**src/rtl/mem_arbiter.sv**
```systemverilog
// mem_arbiter -- shares one physical memory port between the LC-3b
// instruction-fetch requester (i_*) and the data load/store requester (d_*).
//
// One access is in flight at a time. In IDLE a pending request is granted,
// its op/address/write data/byte mask are captured, and the FSM moves to
// SERVE_I or SERVE_D. While serving, the pmem_* outputs come only from the
// captured copy, so requester inputs may change freely. pmem_resp completes
// the access: the granted port's resp pulses in that same cycle, pmem_rdata
// is forwarded to both rdata outputs, and the FSM returns to IDLE.
// This always leaves one idle cycle between consecutive grants.
//
// Ports:
//   clk, rst_n                  clock, synchronous active-low reset
//   i_mem_read/address          instruction fetch request (read only)
//   i_mem_rdata/resp            instruction fetch completion
//   d_mem_read/write            data request (read+write together = write)
//   d_mem_byte_enable/address/wdata   data request payload
//   d_mem_rdata/resp            data access completion
//   pmem_read/write/byte_enable/address/wdata   physical port request
//   pmem_rdata/resp             physical port completion
//
// Configuration macro:
//   ARB_ROUND_ROBIN_EN  defined   -> a tie goes to the port not granted last
//                       undefined -> fixed priority, data port wins ties
module mem_arbiter #(
    parameter int ADDR_W = 16,
    parameter int DATA_W = 16
) (
    input  logic              clk,
    input  logic              rst_n,
    input  logic              i_mem_read,
    input  logic [ADDR_W-1:0] i_mem_address,
    output logic [DATA_W-1:0] i_mem_rdata,
    output logic              i_mem_resp,
    input  logic              d_mem_read,
    input  logic              d_mem_write,
    input  logic [1:0]        d_mem_byte_enable,
    input  logic [ADDR_W-1:0] d_mem_address,
    input  logic [DATA_W-1:0] d_mem_wdata,
    output logic [DATA_W-1:0] d_mem_rdata,
    output logic              d_mem_resp,
    output logic              pmem_read,
    output logic              pmem_write,
    output logic [1:0]        pmem_byte_enable,
    output logic [ADDR_W-1:0] pmem_address,
    output logic [DATA_W-1:0] pmem_wdata,
    input  logic [DATA_W-1:0] pmem_rdata,
    input  logic              pmem_resp
);

    typedef enum logic [1:0] {
        IDLE    = 2'b00,
        SERVE_I = 2'b01,
        SERVE_D = 2'b10
    } state_t;

    state_t state, state_nxt;

    logic              d_req;
    logic              d_is_write;
    logic              grant_i;
    logic              grant_d;

    // Captured copy of the granted request.
    logic              op_write_lat;
    logic [1:0]        be_lat;
    logic [ADDR_W-1:0] addr_lat;
    logic [DATA_W-1:0] wdata_lat;

`ifdef ARB_ROUND_ROBIN_EN
    // 1 when the data port received the most recent grant.
    logic              last_grant_d;
`endif

    assign d_req      = d_mem_read | d_mem_write;
    // A simultaneous read and write strobe is served as a write.
    assign d_is_write = d_mem_write;

    // Read data is simply forwarded; only resp tells a port it is theirs.
    assign i_mem_rdata = pmem_rdata;
    assign d_mem_rdata = pmem_rdata;

    assign pmem_byte_enable = be_lat;
    assign pmem_address     = addr_lat;
    assign pmem_wdata       = wdata_lat;

    always_comb begin
        state_nxt  = state;
        grant_i    = 1'b0;
        grant_d    = 1'b0;
        pmem_read  = 1'b0;
        pmem_write = 1'b0;
        i_mem_resp = 1'b0;
        d_mem_resp = 1'b0;

        case (state)
            IDLE: begin
                // pmem_resp is deliberately ignored here: a late response for
                // an access aborted by reset must not complete anything.
                if (d_req && i_mem_read) begin
`ifdef ARB_ROUND_ROBIN_EN
                    if (last_grant_d) begin
                        grant_i = 1'b1;
                    end else begin
                        grant_d = 1'b1;
                    end
`else
                    grant_d = 1'b1;
`endif
                end else if (d_req) begin
                    grant_d = 1'b1;
                end else if (i_mem_read) begin
                    grant_i = 1'b1;
                end

                if (grant_d) begin
                    state_nxt = SERVE_D;
                end else if (grant_i) begin
                    state_nxt = SERVE_I;
                end
            end

            SERVE_I: begin
                pmem_read  = ~op_write_lat;
                pmem_write = op_write_lat;
                if (pmem_resp) begin
                    // Gated by rst_n so a reset cycle never reports completion.
                    i_mem_resp = rst_n;
                    state_nxt  = IDLE;
                end
            end

            SERVE_D: begin
                pmem_read  = ~op_write_lat;
                pmem_write = op_write_lat;
                if (pmem_resp) begin
                    d_mem_resp = rst_n;
                    state_nxt  = IDLE;
                end
            end

            default: begin
                state_nxt = IDLE;
            end
        endcase
    end

    always_ff @(posedge clk) begin
        if (!rst_n) begin
            state <= IDLE;
        end else begin
            state <= state_nxt;
        end
    end

    always_ff @(posedge clk) begin
        if (!rst_n) begin
            op_write_lat <= 1'b0;
            be_lat       <= 2'b00;
            addr_lat     <= '0;
            wdata_lat    <= '0;
        end else if (grant_d) begin
            op_write_lat <= d_is_write;
            be_lat       <= d_is_write ? d_mem_byte_enable : 2'b11;
            addr_lat     <= d_mem_address;
            wdata_lat    <= d_mem_wdata;
        end else if (grant_i) begin
            op_write_lat <= 1'b0;
            be_lat       <= 2'b11;
            addr_lat     <= i_mem_address;
        end
    end

`ifdef ARB_ROUND_ROBIN_EN
    always_ff @(posedge clk) begin
        if (!rst_n) begin
            last_grant_d <= 1'b0;
        end else if (grant_d) begin
            last_grant_d <= 1'b1;
        end else if (grant_i) begin
            last_grant_d <= 1'b0;
        end
    end
`endif

endmodule

```
**config.mk**
```make
export PLATFORM = ihp-sg13g2
export DESIGN_NAME = mem_arbiter
export DESIGN_NICKNAME = d
export VERILOG_FILES = /design/src/rtl/mem_arbiter.sv
export SDC_FILE = /design/constraint.sdc
export NUM_CORES = 1
export LEC_CHECK = 0
export BUFFER_PORTS_ARGS = -buffer_cell sg13g2_buf_1
export CAP_MARGIN = 20
export CORE_UTILIZATION = 45
export DETAILED_ROUTE_END_ITERATION = 10
export GPL_ROUTABILITY_DRIVEN = 0
export PLACE_DENSITY = 0.81
export SLEW_MARGIN = 15
export SYNTH_ARGS = -nofsm -noshare
export SYNTH_HDL_FRONTEND = slang
export SYNTH_SLANG_ARGS = --single-unit
```
**constraint.sdc**
```tcl
create_clock -name clk -period 2.58 [get_ports clk]
set_input_delay 0.516 -clock clk [delete_from_list [all_inputs] [get_ports clk]]
set_output_delay 0.516 -clock clk [all_outputs]
set_load 0.02 [all_outputs]
```
==> flow_summary.ini, run 1 <==
[status]
outcome = complete, no violations

[route]
top_layer = Metal5
metal4_length_microns = 205
wl_metal3_microns = 4310
firstDrtPassIters = 4
vias = 2039
wl_per_cell_microns = 25.4
drt-initial-drc-count = 103
drc = 0
ant_nets = 0
vias_per_cell = 5.53
wl_microns = 9370
metal2Wirelength_microns = 4830

[hold_path]
min_to = pmem_byte_enable[0]
hp-class = register to register
holdCritStartpoint = pmem_byte_enable[0]
hold_depth = 2

[global_routing]
antenna_found_initial = 0
grt_usage_pct = 7.83
grt_pass1_wl_microns = 14800
grt_max_degree = 9
grt_pass1_vias = 2156
grt_overflow = 0

[sta]
drv_fanout = 0
worst_slew_pin_slew_ns = 0.236
period_needed_ns = 1.55
final_max_slew_viol_count = 0
setup_viol_count_final = 0
final.setup_skew_ns = 0.00852
rsz0062_at_grt = false
final.setup.tns_ns = 0
finalHoldWorstSlack_ns = 0.308
fin_crit_sh_pct = 60.1
slew_headroom_pct = 90.6
hold_viol_final = 0
fmax_ghz = 0.645

[pwr]
p_sw_uw = 294
ir_drop_v = 0.00190
internal_power_mw = 1.04
seq_power_share_pct = 64.3
power_density_nw_per_um2 = 277
total_power_mw = 1.33
swShare_pct = 22.1
p_comb_share_pct = 15.7
power.leakage_nw = 248
pwr-share-clk_pct = 20.1

[cts]
numCtsBuffers = 9
cts-root-buf = buf_4
htreeDepth = 3
cts_setup_buffers = 0
path_clk_slew_ns = 0.04
cts_resized = 0
holdBufCountCts = 0
cts_tree = built
clock_sinks = 37
clock_path_buffers = 2
clock_latency_ns = 0.23

[finish]
num-nets-final = 440
area_delta_synth_final_pct = 18.7
fin_util_pct = 56.2
layout-drive-gt1-share_pct = 8.67
final_cells = 369
nFillCells = 504
diodes = 0

[floorplanning]
die_x_microns = 130
initial_core_util_pct = 47.3
taps = 0
io_pins = 142
coreArea_sq_um = 8580
die_h_microns = 130
die_area_sq_um = 16900
rows = 24

[worst_setup_path]
r2r-end = pmem_address[4]
r2r_slack_ns = 1.13
critPathArrivalTime_ns = 1.03
cp_max_fo = 7
r2r-start = state[0]
end_kind = primary output
rr_worst_depth = 6
worstSetupStartpointType = primary input
cp_data_required_time_ns = 2.06
setup.worst_path.class = primary input to primary output

[placed_design]
numPortBuffers = 93
dp_hpwl_microns = 7690
post-place-cells = 357

[synthesis]
syn_area_per_cell_sq_um = 16.0
synth_cells = 254
synth_area_leaders = dfrbpq_1 45%, nor4_2 11%, o21ai_1 7.6%, buf_1 6.3%, nor3_1 5.1%
yosysTopAreaCellShare_pct = 44.7
yosys.area.top_type = dfrbpq_1
synthesis.area_sq_um = 4060
yosysWarningCount = 1
yosysUniqueCellTypes = 22
ys_seq_elements = 37
ys_seq_area_share_pct = 44.7

[flow_run]
cap_violations = 0
==> power groups by stage <==
stage	logic [mW]	clock network (mW)	registers (mW)
after CTS	0.210	0.274	0.857
after global placement	0.205	0	0.864
after floorplan	0.148	0	0.888
final	0.209	0.268	0.857
after global routing	0.232	0.300	0.860
after detailed placement	0.209	0	0.866
==> area by class of cell <==
class	instances	area, sq um	share of cell area [%]
Sequential cell	37	1810	37.6
Timing Repair Buffer	122	885	18.4
Inverter	5	27.2	0.565
Tie cell	37	269	5.57
Clock buffer	9	131	2.71
Multi-Input combinational cell	156	1680	34.8
Clock inverter	3	16.3	0.339
==> registers in the layout, indices dropped and copies added (netlist names) <==
name              cells
pmem_address         16
pmem_byte_enable      2
state                 2
op_write_lat          1
pmem_wdata           16
==> logic make-up (layout without fill, tap and decap cells) <==
group                     count (synthesis)  after routing  synth area share (%)
AOI/OAI and AO/OA                        54             54                  12.1
xor gates and xnor gates                  1              1                 0.358
buffers and inverters                    60            139                  13.9
DFF                                      37             37                  44.7
other                                     1             37                 0.179
and+or+nand+nor                         101            101                  28.9
==> synthesized netlist by cell type (all sizes together) <==
cell	count
buf	55
dfrbpq	37
o21ai	34
nor4	32
nor3	23
a21oi	20
nor2	19
nand3	17
inv	5
nand2	4
or2	2
and2	1
nand2b	1
nor2b	1
or3	1
tiehi	1
xor2	1
==> critical path: stages <==
cell     delay (ns)
buf_1          0.15
nand2_1        0.12
nor3_1         0.10
buf_1          0.15
==> per-stage QoR <==
stage	setup slack [ns]	area (sq um)
after detailed placement	1.02	4670
final	1.03	4820
after global placement	1.04	4670
after CTS	1.02	4820
after floorplan	1.05	4320
after global routing	0.985	4820
==> layout by cell type, fill, tap and decap left out <==
cell type,netlist,routed
xor2_1,1,1
nand2_1,4,4
tiehi,1,37
dfrbpq_1,37,37
a21oi_1,20,20
or2_1,2,2
nor4_1,11,11
o21ai_1,34,34
or3_1,1,1
nor2b_1,1,1
nor4_2,21,21
nand2b_1,1,1
nand3_1,17,17
and2_1,1,1
buf_4,5,9
buf_1,35,122
inv_1,5,8
nor2_2,2,2
nor2_1,17,17
nor3_1,23,23
==> worst max path at each step <==
stage          startpoint         end  slack [ns]  cells after the start
6_report            rst_n  i_mem_resp        1.03                      4
3_3_place_gp        rst_n  i_mem_resp        1.04                      4
5_1_grt             rst_n  i_mem_resp        0.99                      4
2_1_floorplan       rst_n  d_mem_resp        1.05                      4
4_1_cts             rst_n  i_mem_resp        1.02                      4
3_5_place_dp        rst_n  i_mem_resp        1.02                      4
==> per-layer routing <==
layer	vias up	global-route usage, %
Metal5	-	0
Metal4	4	0.0551
Metal3	31	12.5
Metal2	908	19.6
Metal1	1096	-
Power figures use the tool's default switching activity.
==> run 2: changes to the inputs <==
clock period = 1.43 ns   (was 2.58 ns; I/O delays follow)
==> run 2 against run 1 <==
Combinational power up 86%. Clock skew down 0.0016 ns. Clock power increased by 83%. Critical endpoint is now pmem_read. Highest routed layer is now Metal4.
==> flow_summary.ini, run 2 (same netlist as run 1, synthesis figures left out) <==
[pwr]
power.leakage_nw = 248
p_sw_uw = 543
seq_power_share_pct = 63.8
swShare_pct = 22.4
internal_power_mw = 1.88
total_power_mw = 2.43
ir_drop_v = 0.00354
power_density_nw_per_um2 = 497
pwr-share-clk_pct = 20.2
p_comb_share_pct = 16.0

[status]
outcome = complete, no violations

[finish]
register_area_sq_um = 1810
final_common_cell = buf_1
area_delta_synth_final_pct = 20.3
final_cell_mix = 122 x buf_1, 37 x dfrbpq_1, 37 x tiehi
num-nets-final = 447
layout-drive-gt1-share_pct = 10.4
diodes = 0
final_cells = 376
nFillCells = 491
fin_util_pct = 56.9
multi_input_area_sq_um = 1680

[placed_design]
numPortBuffers = 93
post-place-cells = 364
dp_hpwl_microns = 7800
place_ws_ns = 0.188

[route]
vias = 2078
top_layer = Metal4
drt-initial-drc-count = 147
ant_nets = 0
wl_microns = 9770
vias_per_cell = 5.53
wl_per_cell_microns = 26.0
metal2Wirelength_microns = 5120
drc = 0
metal4_length_microns = 78
wl_metal3_microns = 4570
firstDrtPassIters = 4

[cts]
cts_tree = built
htreeDepth = 3
cts_setup_buffers = 0
clock_path_buffers = 2
path_clk_slew_ns = 0.04
holdBufCountCts = 0
cts-root-buf = buf_4
cts_resized = 0
clock_latency_ns = 0.23
clock_sinks = 37
numCtsBuffers = 9

[worst_setup_path]
end_kind = primary output
setup.worst_path.class = register to primary output
r2r-start = state[0]
cp_data_required_time_ns = 1.14
crit_start = state[0]
crit_path_max_incr_delay_ns = 0.28
cp_max_fo = 7
critPathSlowestCell = dfrbpq_1
worstSetupStartpointType = register
r2r_slack_ns = 0.26
critPathArrivalTime_ns = 0.96
path_cells = xor2_1, nor2b_1, buf_1

[hold_path]
hp-class = primary input to register
holdCritStartpoint = d_mem_wdata[5]

[floorplanning]
die_area_sq_um = 16900
io_pins = 142
rows = 24
coreArea_sq_um = 8580
die_h_microns = 130
initial_core_util_pct = 47.3
taps = 0
die_x_microns = 130

[global_routing]
grt_usage_pct = 7.92
grt_overflow = 0
grt_pass1_vias = 2126
grt_pass1_wl_microns = 15000
grt_max_degree = 9
antenna_found_initial = 0

[flow_run]
cap_violations = 0

[sta]
hold_viol_final = 0
worst_slew_pin_slew_ns = 0.234
final.setup.tns_ns = 0
final.setup_skew_ns = 0.00691
final_max_slew_viol_count = 0
rsz0062_at_grt = false
setup_viol_count_final = 0
drv_fanout = 0
fin_crit_sh_pct = 87.0
fmax_ghz = 0.804
slew_headroom_pct = 90.7
period_needed_ns = 1.24
fin_ws_ns = 0.186
run 2: cell count changes in the layout (fill, tap and decap cells not counted):
cell   change
buf_2      +7
run 2: cell type report:
class	count	area share [%]
tie cells	37	5.50
multi-input cells	156	34.3
repair buffers	129	19.4
clock inverters	3	0.335
clock buffers	9	2.68
flip-flops and latches	37	37.1
inverters	5	0.558
run 2: final timing paths:
kind / endpoint / cells after the start
worst max register to register: pmem_address[2] / 5
worst min register to register: pmem_byte_enable[0] / 2
worst max-delay path: pmem_read / 3
worst min-delay path: pmem_wdata[5] / 3
run 2: through the flow:
step	area (sq um)	hold WS [ns]
global placement	4730	0.288
CTS	4880	0.219
global route	4880	0.210
finish	4880	0.223
detailed placement	4730	0.284
floorplan	4320	0.294
run 2: critical path: cells and delay by family, from the launching register on:
family,cells,cell delay [ns]
AND/OR/NAND/NOR,1,0.15
flip-flops,1,0.28
buffers and inverters,1,0.15
XOR/XNOR,1,0.16
run 2: per-layer routing:
layer / up-vias / global-route usage, %
Metal1: 1114 / -
Metal2: 944 / 20.0
Metal3: 20 / 12.6
Metal4: 0 / 0.0551
Metal5: - / 0
run 2: power by group through the flow:
| stage | clock network (mW) | logic (mW) | registers [mW] |
|---|---|---|---|
| CTS | 0.498 | 0.388 | 1.55 |
| detailed placement | 0 | 0.386 | 1.56 |
| floorplan | 0 | 0.267 | 1.60 |
| global route | 0.546 | 0.428 | 1.55 |
| global placement | 0 | 0.380 | 1.56 |
| finish | 0.491 | 0.388 | 1.55 |
==> run 3: changes to the inputs <==
GPL_TIMING_DRIVEN = 0   (was default)
==> run 3 against run 2 <==
Largest cell class unchanged. Sequential cell count did not move. Register-to-register slack got worse by 0.10 ns. Highest routed layer unchanged. Non-clock buffer count rose by 71. Via count rose by 16%. Core utilization rose by 7.5 points. Hold slack barely moved. First-iteration DRC count rose by 4.8%. Fmax fell by 9.3%. Setup slack got worse by 0.13 ns.
==> flow_summary.ini, run 3 (same netlist as run 1, synthesis figures left out) <==
[global_routing]
grt_usage_pct = 9.46
grt_pass1_wl_microns = 17600
grt_pass1_vias = 2491
grt_overflow = 0
antenna_found_initial = 0
grt_max_degree = 9

[cts]
cts-root-buf = buf_4
htreeDepth = 3
clock_latency_ns = 0.23
cts_tree = built
clock_sinks = 37
holdBufCountCts = 0
clock_path_buffers = 2
numCtsBuffers = 9
path_clk_slew_ns = 0.04

[pwr]
power_density_nw_per_um2 = 459
power.leakage_nw = 212
ir_drop_v = 0.00513

[worst_setup_path]
cp_data_required_time_ns = 1.14
worst-path-buf-inv = 5
critPathSlowestCell = buf_1
cp_max_fo = 8
path_cells = buf_4, buf_2, buf_4, buf_2, nand2_1, nor3_1, buf_1
setup.worst_path.class = primary input to primary output
worstSetupStartpointType = primary input
path_delay_family = buffers and inverters
crit_path_max_incr_delay_ns = 0.15
critPathArrivalTime_ns = 1.08
end_kind = primary output

[finish]
final_common_cell = buf_1
final_cells = 447
diodes = 0
final_cell_area_sq_um = 5520
num-nets-final = 518
final_cell_mix = 178 x buf_1, 37 x dfrbpq_1, 37 x tiehi
nFillCells = 475
area_delta_synth_final_pct = 36.1
layout-drive-gt1-share_pct = 12.1

[sta]
hold_viol_final = 0
worst_slew_pin_slew_ns = 0.282
fmax_ghz = 0.730
final_max_slew_viol_count = 0
drv_fanout = 0
slew_headroom_pct = 88.8
rsz0062_at_grt = false
setup_viol_count_final = 0
fin_crit_sh_pct = 95.8
final.setup_skew_ns = 0.00331
period_needed_ns = 1.37

[placed_design]
numPortBuffers = 124
dp_hpwl_microns = 9740
place_area_sq_um = 5370
post-place-cells = 435

[route]
vias = 2407
wl_microns = 11600
metal2Wirelength_microns = 6470
vias_per_cell = 5.38
metal4_length_microns = 252
drt-initial-drc-count = 154
wl_metal3_microns = 4860
drc = 0
wl_per_cell_microns = 25.9
ant_nets = 0
firstDrtPassIters = 4

[floorplanning]
die_h_microns = 130
initial_core_util_pct = 47.3
rows = 24
taps = 0
die_x_microns = 130
coreArea_sq_um = 8580
die_area_sq_um = 16900
io_pins = 142

[status]
outcome = complete, no violations

[hold_path]
hp-class = primary input to register

[flow_run]
cap_violations = 0
-- run 3: cell count changes in the layout (fill, tap and decap cells not counted) --
cell,change
buf_1,+56
buf_2,+5
buf_4,+5
buf_8,+5
-- run 3: final cells by class --
class	instances	area (sq um)	share of cell area (%)
Multi-Input combinational cell	156	1680	30.4
Clock buffer	9	131	2.37
Tie cell	37	269	4.86
Sequential cell	37	1810	32.8
Clock inverter	3	16.3	0.296
Timing Repair Buffer	145	1060	19.1
Inverter	5	27.2	0.493
Buffer	55	535	9.69
-- run 3: stage by stage --
stage / power (mW) / hold WS [ns] / setup TNS [ns] / setup WS, ns / util [%]
after floorplan: 1.87 / 0.294 / 0 / 0.357 / -
after global placement: 2.03 / 0.281 / 0 / 0.254 / 60.9
after detailed placement: 2.07 / 0.283 / -0.205 / -0.103 / 62.6
after CTS: 2.55 / 0.217 / 0 / 0.0626 / 64.4
after global routing: 2.65 / 0.200 / 0 / 0.00315 / 64.4
final: 2.54 / 0.224 / 0 / 0.0594 / 64.4
-- run 3: report_power, final --
group / internal, mW / switching [mW]
clock: 0.237 / 0.248
combinational: 0.197 / 0.310
sequential: 1.51 / 0.0364
total: 1.94 / 0.595
-- run 3: final timing paths --
check	slack (ns)	depth (start not counted)	start	endpoint
setup / recovery	0.06	7	rst_n	i_mem_resp
hold / removal	0.22	3	d_mem_wdata[12]	pmem_wdata[12]
setup reg to reg	0.16	5	state[0]	pmem_address[12]
hold reg to reg	0.30	2	pmem_byte_enable[1]	pmem_byte_enable[1]
-- run 3: timing repair --
action	4_1_cts	5_1_grt
setup buffers	0	0
endpoints found under the setup margin	2	0
gates resized for setup	2	0
-- run 3: metal layers --
| layer | vias to the layer above | track usage, % | share of wire [%] |
|---|---|---|---|
| Metal2 | 1104 | 25.6 | 56 |
| Metal5 | - | 0 | 0 |
| Metal4 | 0 | 0.0275 | 2.2 |
| Metal1 | 1254 | - | - |
| Metal3 | 49 | 13.8 | 42 |
-- run 3: worst reg2reg max path, stage by stage, from the launching register on --
cell      delay, ns
dfrbpq_1       0.24
nor2_2         0.25
buf_8          0.15
buf_1          0.19
o21ai_1        0.13
nor4_2         0.17
